===== src/rtl/control_sequencer_if.sv =====
// Control sequencer bus interface.
// Bundles the instruction/status/memory-handshake inputs and every
// register-bank and datapath control output of the sequencer.
//   master : sequencer side (drives controls, receives IR/flags/mem_ready)
//   slave  : datapath side (drives IR/flags/mem_ready, receives controls)
interface control_sequencer_if;
  logic [15:0] instruction;
  logic        status_z;
  logic        status_n;
  logic        status_c;
  logic        status_ov;
  logic        mem_ready;

  logic [3:0]  select;
  logic [3:0]  load;
  logic        loadenable;
  logic        hi_loadenable;
  logic        inc_pc;
  logic        statenable;
  logic        enable;

  logic [3:0]  alu_op;
  logic [1:0]  alu_a;
  logic [1:0]  alu_b;
  logic        mem_read;
  logic        mem_write;
  logic        halted;
  logic        fault;

  modport master (
    input  instruction, status_z, status_n, status_c, status_ov, mem_ready,
    output select, load, loadenable, hi_loadenable, inc_pc, statenable, enable,
    output alu_op, alu_a, alu_b, mem_read, mem_write, halted, fault
  );

  modport slave (
    output instruction, status_z, status_n, status_c, status_ov, mem_ready,
    input  select, load, loadenable, hi_loadenable, inc_pc, statenable, enable,
    input  alu_op, alu_a, alu_b, mem_read, mem_write, halted, fault
  );
endinterface


===== src/rtl/control_sequencer.sv =====
// Control sequencer: microcoded-style FSM that fetches an instruction over
// the internal bus, decodes it and issues register-bank / ALU / memory
// controls for one instruction at a time.
//
// Ports:
//   clk    - rising-edge clock
//   reset  - synchronous active-high reset
//   bus    - control_sequencer_if.master: instruction, status flags,
//            mem_ready in; select/load/enables, alu_op/alu_a/alu_b,
//            mem_read/mem_write, halted, fault out
//
// Optional feature: define MEM_TIMEOUT_EN to add a 4-bit memory wait
// counter; 15 consecutive wait cycles send the sequencer to HALT with a
// sticky fault. Without it waits are unbounded and fault is tied 0.
//
// Control outputs are decoded from the state register (and mem_ready in the
// two wait states, so a ready access completes in the same cycle).
module control_sequencer (
  input  logic                clk,
  input  logic                reset,
  control_sequencer_if.master bus
);

  localparam int unsigned BUS_W = 4;
  localparam int unsigned OP_W  = 4;
  localparam int unsigned IDX_W = 2;

  // Bus source/destination codes
  localparam logic [BUS_W-1:0] BUS_D0  = BUS_W'(1);
  localparam logic [BUS_W-1:0] BUS_A0  = BUS_W'(5);
  localparam logic [BUS_W-1:0] BUS_PC  = BUS_W'(11);
  localparam logic [BUS_W-1:0] BUS_IR  = BUS_W'(14);
  localparam logic [BUS_W-1:0] BUS_ALU = BUS_W'(14);
  localparam logic [BUS_W-1:0] BUS_MEM = BUS_W'(15);

  // Opcodes
  localparam logic [OP_W-1:0] OP_ADD  = OP_W'(1);
  localparam logic [OP_W-1:0] OP_MUL  = OP_W'(5);
  localparam logic [OP_W-1:0] OP_MOV  = OP_W'(6);
  localparam logic [OP_W-1:0] OP_LD   = OP_W'(7);
  localparam logic [OP_W-1:0] OP_ST   = OP_W'(8);
  localparam logic [OP_W-1:0] OP_JMP  = OP_W'(9);
  localparam logic [OP_W-1:0] OP_BZ   = OP_W'(10);
  localparam logic [OP_W-1:0] OP_BN   = OP_W'(11);
  localparam logic [OP_W-1:0] OP_HALT = OP_W'(15);

  // ALU function that passes the 12-bit immediate through
  localparam logic [OP_W-1:0] ALU_PASS = OP_W'(9);

  typedef enum logic [2:0] {
    FETCH_A,
    FETCH_M,
    DECODE,
    EXEC,
    MEM_A,
    MEM_W,
    HALT
  } state_t;

  state_t state;
  state_t state_nxt;

  // Low for the cycle after each reset edge so the first FETCH_A outputs
  // show up only once reset has been released.
  logic started;

  logic [OP_W-1:0]  op;
  logic [IDX_W-1:0] dst;
  logic [IDX_W-1:0] src;
  logic [BUS_W-1:0] dst_reg;
  logic [BUS_W-1:0] src_reg;
  logic             alu_class;
  logic             jump_taken;
  logic             ready;
  logic             timeout_c;

  logic [BUS_W-1:0] select_c;
  logic [BUS_W-1:0] load_c;
  logic             loadenable_c;
  logic             hi_loadenable_c;
  logic             inc_pc_c;
  logic             statenable_c;
  logic             enable_c;
  logic [OP_W-1:0]  alu_op_c;
  logic [IDX_W-1:0] alu_a_c;
  logic [IDX_W-1:0] alu_b_c;
  logic             mem_read_c;
  logic             mem_write_c;
  logic             halted_c;

  // Instruction field decode
  assign op       = bus.instruction[15:12];
  assign dst      = bus.instruction[11:10];
  assign src      = bus.instruction[9:8];
  assign dst_reg  = BUS_D0 + BUS_W'(dst);
  assign src_reg  = BUS_D0 + BUS_W'(src);

  assign alu_class  = (op >= OP_ADD) && (op <= OP_MUL);
  assign jump_taken = (op == OP_JMP) ||
                      ((op == OP_BZ) && bus.status_z) ||
                      ((op == OP_BN) && bus.status_n);

  // A ready seen while reset is high must not complete an access.
  assign ready = bus.mem_ready & ~reset;

  // Immediate bits feed the ALU directly; carry/overflow flags have no
  // conditional branch that reads them.
  logic unused_inputs;
  assign unused_inputs = ^{bus.instruction[7:0], bus.status_c, bus.status_ov};

`ifdef MEM_TIMEOUT_EN
  localparam int unsigned WAIT_W     = 4;
  localparam int unsigned WAIT_LIMIT = 15;

  logic [WAIT_W-1:0] wait_cnt;
  logic              fault_q;
  logic              in_wait;

  assign in_wait   = started && ((state == FETCH_M) || (state == MEM_W));
  // Fires on the 15th consecutive cycle without mem_ready
  assign timeout_c = in_wait && !ready && (wait_cnt == WAIT_W'(WAIT_LIMIT - 1));

  // Wait counter cleared whenever a wait state is (re)entered; sticky fault
  always_ff @(posedge clk) begin
    if (reset) begin
      wait_cnt <= '0;
      fault_q  <= 1'b0;
    end else begin
      if (!in_wait) begin
        wait_cnt <= '0;
      end else if (!ready) begin
        wait_cnt <= wait_cnt + WAIT_W'(1);
      end
      if (timeout_c) begin
        fault_q <= 1'b1;
      end
    end
  end

  assign bus.fault = fault_q;
`else
  assign timeout_c = 1'b0;
  assign bus.fault = 1'b0;
`endif

  // State register
  always_ff @(posedge clk) begin
    if (reset) begin
      state   <= FETCH_A;
      started <= 1'b0;
    end else begin
      started <= 1'b1;
      if (started) begin
        state <= state_nxt;
      end
    end
  end

  // Next-state and control decode
  always_comb begin
    state_nxt       = state;
    select_c        = '0;
    load_c          = '0;
    loadenable_c    = 1'b0;
    hi_loadenable_c = 1'b0;
    inc_pc_c        = 1'b0;
    statenable_c    = 1'b0;
    enable_c        = 1'b0;
    alu_op_c        = '0;
    alu_a_c         = '0;
    alu_b_c         = '0;
    mem_read_c      = 1'b0;
    mem_write_c     = 1'b0;
    halted_c        = 1'b0;

    if (started) begin
      if (state != HALT) begin
        enable_c = 1'b1;
        alu_a_c  = dst;
        alu_b_c  = src;
      end

      case (state)
        FETCH_A: begin
          select_c     = BUS_PC;
          load_c       = BUS_A0;
          loadenable_c = 1'b1;
          state_nxt    = FETCH_M;
        end

        FETCH_M: begin
          mem_read_c = 1'b1;
          if (ready) begin
            select_c     = BUS_MEM;
            load_c       = BUS_IR;
            loadenable_c = 1'b1;
            inc_pc_c     = 1'b1;
            state_nxt    = DECODE;
          end else if (timeout_c) begin
            state_nxt = HALT;
          end
        end

        DECODE: begin
          if ((op == OP_LD) || (op == OP_ST)) begin
            state_nxt = MEM_A;
          end else if (op == OP_HALT) begin
            state_nxt = HALT;
          end else begin
            state_nxt = EXEC;
          end
        end

        // Single-cycle ops; NOP and untaken branches issue nothing
        EXEC: begin
          state_nxt = FETCH_A;
          if (alu_class) begin
            alu_op_c        = op;
            select_c        = BUS_ALU;
            load_c          = dst_reg;
            loadenable_c    = 1'b1;
            statenable_c    = 1'b1;
            hi_loadenable_c = (op == OP_MUL);
          end else if (op == OP_MOV) begin
            select_c     = src_reg;
            load_c       = dst_reg;
            loadenable_c = 1'b1;
          end else if (jump_taken) begin
            alu_op_c     = ALU_PASS;
            select_c     = BUS_ALU;
            load_c       = BUS_PC;
            loadenable_c = 1'b1;
          end
        end

        MEM_A: begin
          select_c     = src_reg;
          load_c       = BUS_A0;
          loadenable_c = 1'b1;
          state_nxt    = MEM_W;
        end

        MEM_W: begin
          if (op == OP_LD) begin
            mem_read_c = 1'b1;
            if (ready) begin
              select_c     = BUS_MEM;
              load_c       = dst_reg;
              loadenable_c = 1'b1;
            end
          end else begin
            select_c    = dst_reg;
            mem_write_c = 1'b1;
          end
          if (ready) begin
            state_nxt = FETCH_A;
          end else if (timeout_c) begin
            state_nxt = HALT;
          end
        end

        HALT: begin
          halted_c = 1'b1;
        end

        default: begin
          state_nxt = FETCH_A;
        end
      endcase
    end
  end

  assign bus.select        = select_c;
  assign bus.load          = load_c;
  assign bus.loadenable    = loadenable_c;
  assign bus.hi_loadenable = hi_loadenable_c;
  assign bus.inc_pc        = inc_pc_c;
  assign bus.statenable    = statenable_c;
  assign bus.enable        = enable_c;
  assign bus.alu_op        = alu_op_c;
  assign bus.alu_a         = alu_a_c;
  assign bus.alu_b         = alu_b_c;
  assign bus.mem_read      = mem_read_c;
  assign bus.mem_write     = mem_write_c;
  assign bus.halted        = halted_c;

endmodule


===== src/flat_wrapper.sv =====
// flat-port wrapper written by rule: the top's interface ports become plain ports
module control_sequencer_flat 
  (clk, reset, bus_instruction, bus_status_z, bus_status_n, bus_status_c, bus_status_ov, bus_mem_ready, bus_select, bus_load, bus_loadenable, bus_hi_loadenable, bus_inc_pc, bus_statenable, bus_enable, bus_alu_op, bus_alu_a, bus_alu_b, bus_mem_read, bus_mem_write, bus_halted, bus_fault);
  control_sequencer_if bus_i ();
  input  logic clk;
  input  logic reset;
  input wire logic [$bits(bus_i.instruction)-1:0] bus_instruction;
  input wire logic [$bits(bus_i.status_z)-1:0] bus_status_z;
  input wire logic [$bits(bus_i.status_n)-1:0] bus_status_n;
  input wire logic [$bits(bus_i.status_c)-1:0] bus_status_c;
  input wire logic [$bits(bus_i.status_ov)-1:0] bus_status_ov;
  input wire logic [$bits(bus_i.mem_ready)-1:0] bus_mem_ready;
  output wire logic [$bits(bus_i.select)-1:0] bus_select;
  output wire logic [$bits(bus_i.load)-1:0] bus_load;
  output wire logic [$bits(bus_i.loadenable)-1:0] bus_loadenable;
  output wire logic [$bits(bus_i.hi_loadenable)-1:0] bus_hi_loadenable;
  output wire logic [$bits(bus_i.inc_pc)-1:0] bus_inc_pc;
  output wire logic [$bits(bus_i.statenable)-1:0] bus_statenable;
  output wire logic [$bits(bus_i.enable)-1:0] bus_enable;
  output wire logic [$bits(bus_i.alu_op)-1:0] bus_alu_op;
  output wire logic [$bits(bus_i.alu_a)-1:0] bus_alu_a;
  output wire logic [$bits(bus_i.alu_b)-1:0] bus_alu_b;
  output wire logic [$bits(bus_i.mem_read)-1:0] bus_mem_read;
  output wire logic [$bits(bus_i.mem_write)-1:0] bus_mem_write;
  output wire logic [$bits(bus_i.halted)-1:0] bus_halted;
  output wire logic [$bits(bus_i.fault)-1:0] bus_fault;
  assign bus_i.instruction = bus_instruction;
  assign bus_i.status_z = bus_status_z;
  assign bus_i.status_n = bus_status_n;
  assign bus_i.status_c = bus_status_c;
  assign bus_i.status_ov = bus_status_ov;
  assign bus_i.mem_ready = bus_mem_ready;
  assign bus_select = bus_i.select;
  assign bus_load = bus_i.load;
  assign bus_loadenable = bus_i.loadenable;
  assign bus_hi_loadenable = bus_i.hi_loadenable;
  assign bus_inc_pc = bus_i.inc_pc;
  assign bus_statenable = bus_i.statenable;
  assign bus_enable = bus_i.enable;
  assign bus_alu_op = bus_i.alu_op;
  assign bus_alu_a = bus_i.alu_a;
  assign bus_alu_b = bus_i.alu_b;
  assign bus_mem_read = bus_i.mem_read;
  assign bus_mem_write = bus_i.mem_write;
  assign bus_halted = bus_i.halted;
  assign bus_fault = bus_i.fault;
  control_sequencer u_core (.clk(clk), .reset(reset), .bus(bus_i));
endmodule

===== config.mk =====
export PLATFORM = ihp-sg13g2
export DESIGN_NAME = control_sequencer_flat
export DESIGN_NICKNAME = d
export VERILOG_FILES = /design/src/rtl/control_sequencer_if.sv /design/src/rtl/control_sequencer.sv /design/src/flat_wrapper.sv
export SDC_FILE = /design/constraint.sdc
export NUM_CORES = 1
export LEC_CHECK = 0
export BUFFER_PORTS_ARGS = -buffer_cell sg13g2_buf_2
export CAP_MARGIN = 10
export CORE_AREA = 20 20 83 86
export DETAILED_ROUTE_END_ITERATION = 10
export DIE_AREA = 0 0 103 106
export PLACE_DENSITY = 0.66
export SYNTH_ARGS = -nofsm -noshare
export SYNTH_HDL_FRONTEND = slang
export SYNTH_SLANG_ARGS = --single-unit

===== constraint.sdc =====
create_clock -name clk -period 1.65 [get_ports clk]
set_input_delay 0.33 -clock clk [delete_from_list [all_inputs] [get_ports clk]]
set_output_delay 0.33 -clock clk [all_outputs]
set_load 0.02 [all_outputs]

==> results of run 1 <==
## logic make-up after synthesis
group                     after synthesis  share of synthesized area
and+or+nand+nor                        65                      0.480
AOI/OAI and AO/OA                      29                      0.222
buffers and inverters                  12                     0.0983
DFF                                     4                      0.152
xor gates and xnor gates                2                     0.0225
other                                   2                     0.0112
muxes                                   1                     0.0140
## critical path, stage by stage
cell and delay, ns:
buf_2 0.10, nand3b_1 0.18, or2_1 0.16, mux2_1 0.14, a22oi_1 0.08, o21ai_1 0.11, buf_2 0.12
## per-stage QoR
stage               std cells  hold slack (ns)  instance area (µm²)   TNS [ns]  utilization
floorplan                 118            0.365                 1310          0            -
finish                    159            0.342                 1630          0        0.433
detailed placement        156            0.348                 1600          0        0.425
global placement          156            0.336                 1600          0        0.425
CTS                       159            0.341                 1630          0        0.432
global route              159            0.344                 1630  -0.000157        0.433
## metal layers
metal	routed length (µm)	GRT usage	share of wire
Metal2	1870	0.117	0.53
Metal3	1630	0.0704	0.46
Metal4	28	0	0.0080
Metal5	0	0	0
## power by group through the flow
stage | registers, µW | logic [µW] | clock network [µW]
6_report | 141 | 127 | 57.9
5_1_grt | 142 | 139 | 64.0
4_1_cts | 141 | 127 | 59.5
3_5_place_dp | 142 | 126 | 0
3_3_place_gp | 142 | 124 | 0
2_1_floorplan | 140 | 85.9 | 0
## worst max path at each step
stage | start | endpoint | slack (ns) | cells past startpoint
floorplan | bus_instruction[15] | bus_select[0] | 0.28 | 5
global placement | bus_instruction[15] | bus_select[0] | 0.10 | 7
detailed placement | bus_instruction[13] | bus_select[0] | 0.09 | 7
CTS | bus_instruction[13] | bus_select[0] | 0.09 | 7
global route | bus_instruction[13] | bus_load[0] | -0.0002 | 7
finish | bus_instruction[13] | bus_select[0] | 0.1 | 7
## sequential cells by signal, summed over array words and instances (netlist names)
name	cells
u_core.started	1
u_core.state	3
## synth_stat cells (2+ instances only)
master     n
nand4_1    2
and3_1     2
nor2_1     9
buf_1      2
nor3_1     6
a22oi_1    4
inv_1      6
nand2b_1   5
buf_8      3
or2_1      4
dfrbpq_1   4
xor2_1     2
a21oi_1   14
nor3_2     2
nor4_1     3
and2_1    15
nand2_1    6
nor2b_1    2
a21o_1     3
o21ai_1    7
nand3b_1   6
## area by class of cell
cell class | count | area (µm²) | share of cell area
tie cells | 5 | 36.3 | 0.0222
repair buffers | 44 | 385 | 0.236
clock buffers | 3 | 27.2 | 0.0167
multi-input cells | 97 | 954 | 0.584
inverters | 6 | 34.5 | 0.0211
flip-flops and latches | 4 | 196 | 0.120
## placed cells by master (no fill, tap or decap), types with 5 or more instances in the layout
master | netlist | final
buf_2 | 1 | 39
and2_1 | 15 | 15
a21oi_1 | 14 | 14
nor3_1 | 6 | 6
nor2_1 | 9 | 9
buf_1 | 2 | 8
nand2b_1 | 5 | 5
inv_1 | 6 | 5
nand3b_1 | 6 | 6
nand2_1 | 6 | 6
o21ai_1 | 7 | 7
## what timing repair did
action | 4_1_cts | 5_1_grt
resized for setup | 0 | 1
setup endpoints to repair | 0 | 4
setup buffers | 0 | 0
==> flow_metrics.env, run 1 <==
export IMPL_status="finished clean"
export IMPL_finalHoldViolations=0
export IMPL_swShare=0.313
export IMPL_firstDrtPassIters=4
export IMPL_r2r_slack_ns=0.54
export IMPL_start_kind="input port"
export IMPL_crit_required_ns=1.32
export IMPL_min_period_ns=1.55
export IMPL_fin_total_pwr_uw=326
export IMPL_postSynthCellCount=115
export IMPL_rows=16
export IMPL_die_x_um=103
export IMPL_peakVddDrop_uv=1910
export IMPL_cts_tree="built"
export IMPL_drt_iter0_drc=81
export IMPL_relSlewSlack=0.886
export IMPL_setup_viol=0
export IMPL_portBuffers=36
export IMPL_period_share=0.942
export IMPL_powerDensity_nw_per_um2=199
export IMPL_drive_gt1_frac=0.283
export IMPL_die_area_um2=10900
export IMPL_synth_seq_cells=4
export IMPL_vias=885
export IMPL_htree_levels=1
export IMPL_area_growth_pct=26.4
export IMPL_antenna_found_initial=0
export IMPL_worstPathArrival_ns=1.22
export IMPL_synth_cell_types=29
export IMPL_worst_slack_ns=0.0958
export IMPL_maxCapViolCount=0
export IMPL_drv_fanout=0
export IMPL_internal_power_uw=223
export IMPL_hp_start="reset"
export IMPL_post_place_ws_ns=0.0911
export IMPL_crit_type="input port to output port"
export IMPL_tightest_slew_ns=0.286
export IMPL_final_antenna_net_count=0
export IMPL_cp_max_fo=8
export IMPL_cts_hold_buf=0
export IMPL_hold_class="input port to flop"
export IMPL_hpwlAfterDp_um=3010
export IMPL_fin_skew_ns=0.00256
export IMPL_netlist_area_um2=1290
export IMPL_cts_buffers=3
export IMPL_grt_max_degree=9
export IMPL_cts_buffer_depth=2
export IMPL_place_gp_congestion=0.542
export IMPL_grt_pass1_wl_um=5520
export IMPL_clock_latency_ns=0.13
export IMPL_timing_rr_end="u_core.state[1]$_SDFFE_PP0P_"
export IMPL_viasPerCell=5.57
export IMPL_hold_depth=2
export IMPL_core_area_um2=3770
export IMPL_wl_per_cell_um=22.1
export IMPL_yosysWarningCount=1
export IMPL_clkSlewWorstSetupHoldPaths_ns=0.03
export IMPL_wirelength_um=3520
export IMPL_rr_worst_depth=6
export IMPL_r2r_start="u_core.state[1]$_SDFFE_PP0P_"
export IMPL_tap_cell_count=0
export IMPL_io_pins=48
export IMPL_cts_sinks=4
export IMPL_power_frac_seq=0.434
export IMPL_grt_ovfl_total=0
export IMPL_rsz0062_at_grt="yes"
export IMPL_fillers=261
export IMPL_synth_area_leader_cell="dfrbpq_1"
export IMPL_root_buffer="buf_2"
export IMPL_drv_slew=0
export IMPL_synth_top_cells_by_area="dfrbpq_1, and2_1, a21oi_1"
export IMPL_endpoint_kind="output port"
export IMPL_combPwrFrac=0.389
export IMPL_netlist_area_leader_share=0.152
export IMPL_drc=0
export IMPL_leakage_uw=0.138
export IMPL_holdPathEnd="u_core.started$_DFF_P_"
export IMPL_die_h_um=106
export IMPL_avgSynthCellArea_um2=11.2
export IMPL_pwr_share_clk=0.178
export IMPL_grt_usage=0.0451
export IMPL_fmax_mhz=643
export IMPL_finalNetCount=184
export IMPL_start_util=0.342
export IMPL_p_switching_uw=102
export IMPL_yosysSeqAreaShare=0.152
export IMPL_n_antenna_cell=0
export IMPL_grt_pass1_vias=918
export IMPL_synth_flop_cell="dfrbpq_1"
Power figures use the tool's default switching activity.
==> run 2, diff against run 1 <==
==> constraint.sdc (replaced) <==
create_clock -name clk -period 1.65 [get_ports clk]
set_input_delay 0.165 -clock clk [delete_from_list [all_inputs] [get_ports clk]]
set_output_delay 0.165 -clock clk [all_outputs]
set_load 0.02 [all_outputs]
==> run 2 against run 1 <==
Worst setup slack improved by 0.17 ns. Design area down 1.0%. Clock skew fell by 0.0016 ns. Global-route usage fell by 0.058 points. Critical path type is now flop to output port. Critical path depth unchanged. Largest cell class unchanged.
==> flow_metrics.env, run 2 (synthesis gave the netlist of run 1 again) <==
export IMPL_layout_common_cells="buf_2, and2_1, a21oi_1"
export IMPL_setup_viol=0
export IMPL_worstPathArrival_ns=1.22
export IMPL_grt_pass1_wl_um=5430
export IMPL_layout_commonest_cell="buf_2"
export IMPL_cts_buffer_depth=2
export IMPL_clkSlewWorstSetupHoldPaths_ns=0.03
export IMPL_grt_ovfl_total=0
export IMPL_regMostFlops="u_core.state"
export IMPL_antenna_found_initial=0
export IMPL_fin_skew_ns=0.000966
export IMPL_die_h_um=106
export IMPL_fin_hold_ws_ns=0.183
export IMPL_rsz0062_at_grt="no"
export IMPL_crit_required_ns=1.48
export IMPL_viasPerCell=5.73
export IMPL_cts_tree="built"
export IMPL_finalHoldViolations=0
export IMPL_grt_pass1_vias=893
export IMPL_cts_sinks=4
export IMPL_crit_type="flop to output port"
export IMPL_drive_gt1_frac=0.280
export IMPL_peakVddDrop_uv=2550
export IMPL_n_antenna_cell=0
export IMPL_wirelength_um=3450
export IMPL_cts_buffers=3
export IMPL_endpoint_kind="output port"
export IMPL_cts_setup_buffers=0
export IMPL_leakage_uw=0.138
export IMPL_portBuffers=36
export IMPL_cpPeakStageDelay_ns=0.20
export IMPL_root_buffer="buf_2"
export IMPL_drt_iter0_drc=85
export IMPL_tightest_slew_ns=0.298
export IMPL_start_util=0.342
export IMPL_maxCapViolCount=0
export IMPL_status="finished clean"
export IMPL_cpMaxStageDelayCell="dfrbpq_1"
export IMPL_die_area_um2=10900
export IMPL_period_share=0.841
export IMPL_largest_register_ffs=3
export IMPL_hpwlAfterDp_um=2980
export IMPL_clock_latency_ns=0.13
export IMPL_final_antenna_net_count=0
export IMPL_reg_top3="u_core.state (3), u_core.started (1)"
export IMPL_core_area_um2=3770
export IMPL_cts_hold_buf=0
export IMPL_cp_max_fo=7
export IMPL_min_period_ns=1.39
export IMPL_wl_per_cell_um=22.0
export IMPL_post_cts_resized=0
export IMPL_finalNetCount=182
export IMPL_fmax_mhz=721
export IMPL_vias=899
export IMPL_relSlewSlack=0.881
export IMPL_tap_cell_count=0
export IMPL_place_gp_congestion=0.553
export IMPL_drc=0
export IMPL_rows=16
export IMPL_powerDensity_nw_per_um2=201
export IMPL_grt_usage=0.0445
export IMPL_drv_fanout=0
export IMPL_grt_max_degree=9
export IMPL_htree_levels=1
export IMPL_io_pins=48
export IMPL_drv_slew=0
export IMPL_firstDrtPassIters=4
export IMPL_start_kind="flop"
export IMPL_path_cells="buf_1 -> inv_1 -> nor3_1 -> a22oi_1 -> or2_1 -> a21oi_1 -> buf_2"
export IMPL_hold_class="input port to flop"
export IMPL_finalSetupTns_ns=0
export IMPL_area_growth_pct=25.1
export IMPL_die_x_um=103
run 2: worst max-delay path: cells and delay by family, from the launching register on:
| family | cells | cell delay [ns] |
|---|---|---|
| flip-flops | 1 | 0.20 |
| AO/OA/AOI/OAI | 2 | 0.21 |
| AND/OR/NAND/NOR | 2 | 0.26 |
| buffers and inverters | 3 | 0.41 |
run 2: power breakdown:
| part | internal (µW) | switching (µW) |
|---|---|---|
| clock | 35.4 | 22.2 |
| sequential | 137 | 3.87 |
| combinational | 51.0 | 74.9 |
run 2: final timing paths:
| check | endpoint | cells past startpoint | slack (ns) | from |
|---|---|---|---|---|
| hold reg to reg | u_core.state[2]$_SDFFE_PP0P_ | 2 | 0.34 | u_core.state[2]$_SDFFE_PP0P_ |
| setup / recovery | bus_load[0] | 7 | 0.26 | u_core.state[2]$_SDFFE_PP0P_ |
| hold / removal | u_core.started$_DFF_P_ | 2 | 0.18 | reset |
| setup reg to reg | u_core.state[1]$_SDFFE_PP0P_ | 6 | 0.61 | u_core.state[0]$_SDFFE_PP0P_ |
run 2: cell type report:
cell class | instances | area [µm²]
clock buffers | 3 | 27.2
tie cells | 5 | 36.3
fillers | 259 | 2160
inverters | 6 | 32.7
flip-flops and latches | 4 | 196
repair buffers | 42 | 370
multi-input cells | 97 | 954
run 2: stage by stage:
stage | std cells | utilization | setup slack [ns] | area (µm²) | power, µW
after global placement | 154 | 0.421 | 0.412 | 1590 | 265
after floorplan | 118 | - | 0.508 | 1310 | 225
after CTS | 157 | 0.428 | 0.251 | 1620 | 326
after detailed placement | 154 | 0.421 | 0.400 | 1590 | 268
after global routing | 157 | 0.428 | 0.103 | 1620 | 346
final | 157 | 0.428 | 0.262 | 1620 | 324
run 2: metal layers:
layer / track usage / vias to the layer above / wire length (µm) / part of all wire
Metal4: 0 / 0 / 47 / 0.014
Metal1: - / 477 / - / -
Metal5: 0 / - / 0 / 0
Metal3: 0.0731 / 14 / 1640 / 0.47
Metal2: 0.110 / 408 / 1760 / 0.51
==> run 3, diff against run 2 <==
--- a/config.mk
+++ b/config.mk
@@ -10,7 +10,7 @@
 export CORE_AREA = 20 20 83 86
 export DETAILED_ROUTE_END_ITERATION = 10
 export DIE_AREA = 0 0 103 106
-export PLACE_DENSITY = 0.66
+export PLACE_DENSITY = 0.68
 export SYNTH_ARGS = -nofsm -noshare
 export SYNTH_HDL_FRONTEND = slang
 export SYNTH_SLANG_ARGS = --single-unit
==> constraint.sdc (replaced) <==
create_clock -name clk -period 1.2 [get_ports clk]
set_input_delay 0.12 -clock clk [delete_from_list [all_inputs] [get_ports clk]]
set_output_delay 0.12 -clock clk [all_outputs]
set_load 0.02 [all_outputs]
==> run 3 against run 2 <==
Worst hold slack got worse by 0.042 ns. Sequential power up 38%. Highest routed layer unchanged. Critical path type unchanged. Utilization is 7.0 points higher. First-iteration DRC count decreased by 60%. Worst setup slack got worse by 0.24 ns. Wire length rose by 12%. Flip-flop and latch count unchanged. Cell count is 10% higher. Clock power rose by 38%. Combinational power increased by 70%.
==> flow_metrics.env, run 3 (synthesis gave the netlist of run 1 again) <==
export IMPL_status="finished clean"
export IMPL_wirelength_metal2_um=1960
export IMPL_post_place_ws_ns=0.0221
export IMPL_portBuffers=36
export IMPL_routed_top_layer="Metal4"
export IMPL_crit_buf_inv=2
export IMPL_grt_ovfl_total=0
export IMPL_die_h_um=106
export IMPL_clock_latency_ns=0.13
export IMPL_min_period_ns=1.18
export IMPL_drc=0
export IMPL_io_pins=48
export IMPL_rows=16
export IMPL_largest_register_ffs=3
export IMPL_finalSetupTns_ns=0
export IMPL_fillers=248
export IMPL_wl_per_cell_um=22.3
export IMPL_start_kind="flop"
export IMPL_rsz0062_at_grt="yes"
export IMPL_crit_cells=7
export IMPL_cts_buffer_depth=2
export IMPL_fin_hold_ws_ns=0.141
export IMPL_crit_required_ns=1.08
export IMPL_place_gp_congestion=0.542
export IMPL_hold_class="input port to flop"
export IMPL_clkSlewWorstSetupHoldPaths_ns=0.03
export IMPL_layout_common_cells="buf_2, buf_1, and2_1"
export IMPL_grt_max_degree=9
export IMPL_worstPathArrival_ns=1.06
export IMPL_die_area_um2=10900
export IMPL_dr_wl_metal4_um=205
export IMPL_wirelength_um=3860
export IMPL_period_share=0.984
export IMPL_core_area_um2=3770
export IMPL_leakage_uw=0.126
export IMPL_reg_top3="u_core.state (3), u_core.started (1)"
export IMPL_cpMaxStageDelayCell="dfrbpq_2"
export IMPL_n_antenna_cell=0
export IMPL_regMostFlops="u_core.state"
export IMPL_hpwlAfterDp_um=3070
export IMPL_cp_max_fo=4
export IMPL_worst_slack_ns=0.0188
export IMPL_critPathTopFamily="simple AND/OR/NAND/NOR gates"
export IMPL_tightest_slew_ns=0.227
export IMPL_cts_tree="built"
export IMPL_finalHoldViolations=0
export IMPL_grt_pass1_wl_um=5960
export IMPL_finalNetCount=198
export IMPL_area_growth_pct=45.6
export IMPL_antenna_found_initial=0
export IMPL_metal3_length_um=1700
export IMPL_path_cells="nand3b_1 -> buf_4 -> nor2_2 -> a22oi_1 -> or2_1 -> a21oi_2 -> buf_8"
export IMPL_cts_hold_buf=0
export IMPL_drt_iter0_drc=34
export IMPL_viasPerCell=5.76
export IMPL_drv_fanout=0
export IMPL_relSlewSlack=0.909
export IMPL_crit_type="flop to output port"
export IMPL_die_x_um=103
export IMPL_root_buffer="buf_2"
export IMPL_maxCapViolCount=0
export IMPL_vias=997
export IMPL_fmax_mhz=847
export IMPL_final_util=0.499
export IMPL_final_antenna_net_count=0
export IMPL_cts_buffers=3
export IMPL_hold_depth=2
export IMPL_cpPeakStageDelay_ns=0.18
export IMPL_fin_skew_ns=0.000763
export IMPL_grt_pass1_vias=985
export IMPL_layout_commonest_cell="buf_2"
export IMPL_rr_worst_depth=6
export IMPL_setup_viol=0
export IMPL_endpoint_kind="output port"
export IMPL_powerDensity_nw_per_um2=260
export IMPL_htree_levels=1
export IMPL_drive_gt1_frac=0.364
export IMPL_start_util=0.342
export IMPL_firstDrtPassIters=4
export IMPL_tap_cell_count=0
export IMPL_peakVddDrop_uv=2160
export IMPL_cts_sinks=4
export IMPL_drv_slew=0
export IMPL_grt_usage=0.0483
run 3: power breakdown:
group	switching, µW	internal (µW)
Combinational	118	96.2
Clock	30.8	48.6
Sequential	4.67	190
run 3: area by class of cell:
type	instances	area, µm²	area share
Tie cell	5	36.3	0.0193
Multi-Input combinational cell	97	1020	0.542
Sequential cell	4	201	0.107
Clock buffer	3	27.2	0.0145
Inverter	6	34.5	0.0183
Timing Repair Buffer	58	562	0.299
run 3: routing by layer:
metal   global-route usage  vias to the layer above
Metal1                   -                      510
Metal2               0.123                      449
Metal3              0.0770                       38
Metal4                   0                        0
Metal5                   0                        -
run 3: final timing paths:
kind | slack, ns | from | to
worst min register to register | 0.37 | u_core.started$_DFF_P_ | u_core.state[1]$_SDFFE_PP0P_
worst min-delay path | 0.14 | reset | u_core.started$_DFF_P_
worst max register to register | 0.22 | u_core.state[0]$_SDFFE_PP0P_ | u_core.state[1]$_SDFFE_PP0P_
worst max-delay path | 0.02 | u_core.state[2]$_SDFFE_PP0P_ | bus_load[0]
run 3: per-stage QoR:
| step | cell area [µm²] | power [µW] | cells |
|---|---|---|---|
| after floorplan | 1310 | 310 | 118 |
| after global placement | 1660 | 371 | 164 |
| after detailed placement | 1660 | 374 | 164 |
| after CTS | 1760 | 467 | 171 |
| after global routing | 1880 | 520 | 173 |
| final | 1880 | 488 | 173 |
run 3: what timing repair did:
item / in CTS / in global routing
resized for setup: 9 / 12
gates cloned: 0 / 0
setup buffers: 4 / 3
hold endpoints to repair: 0 / 0
endpoints found under the setup margin: 11 / 18
pin swaps: 3 / 9
run 3: worst register-to-register path, stage delays in order, from the launching register on:
cell and delay [ns]:
dfrbpq_2 0.19, buf_2 0.10, nor2b_1 0.20, o21ai_1 0.09, a21oi_1 0.07, nor4_1 0.05
nor4_1 0.14
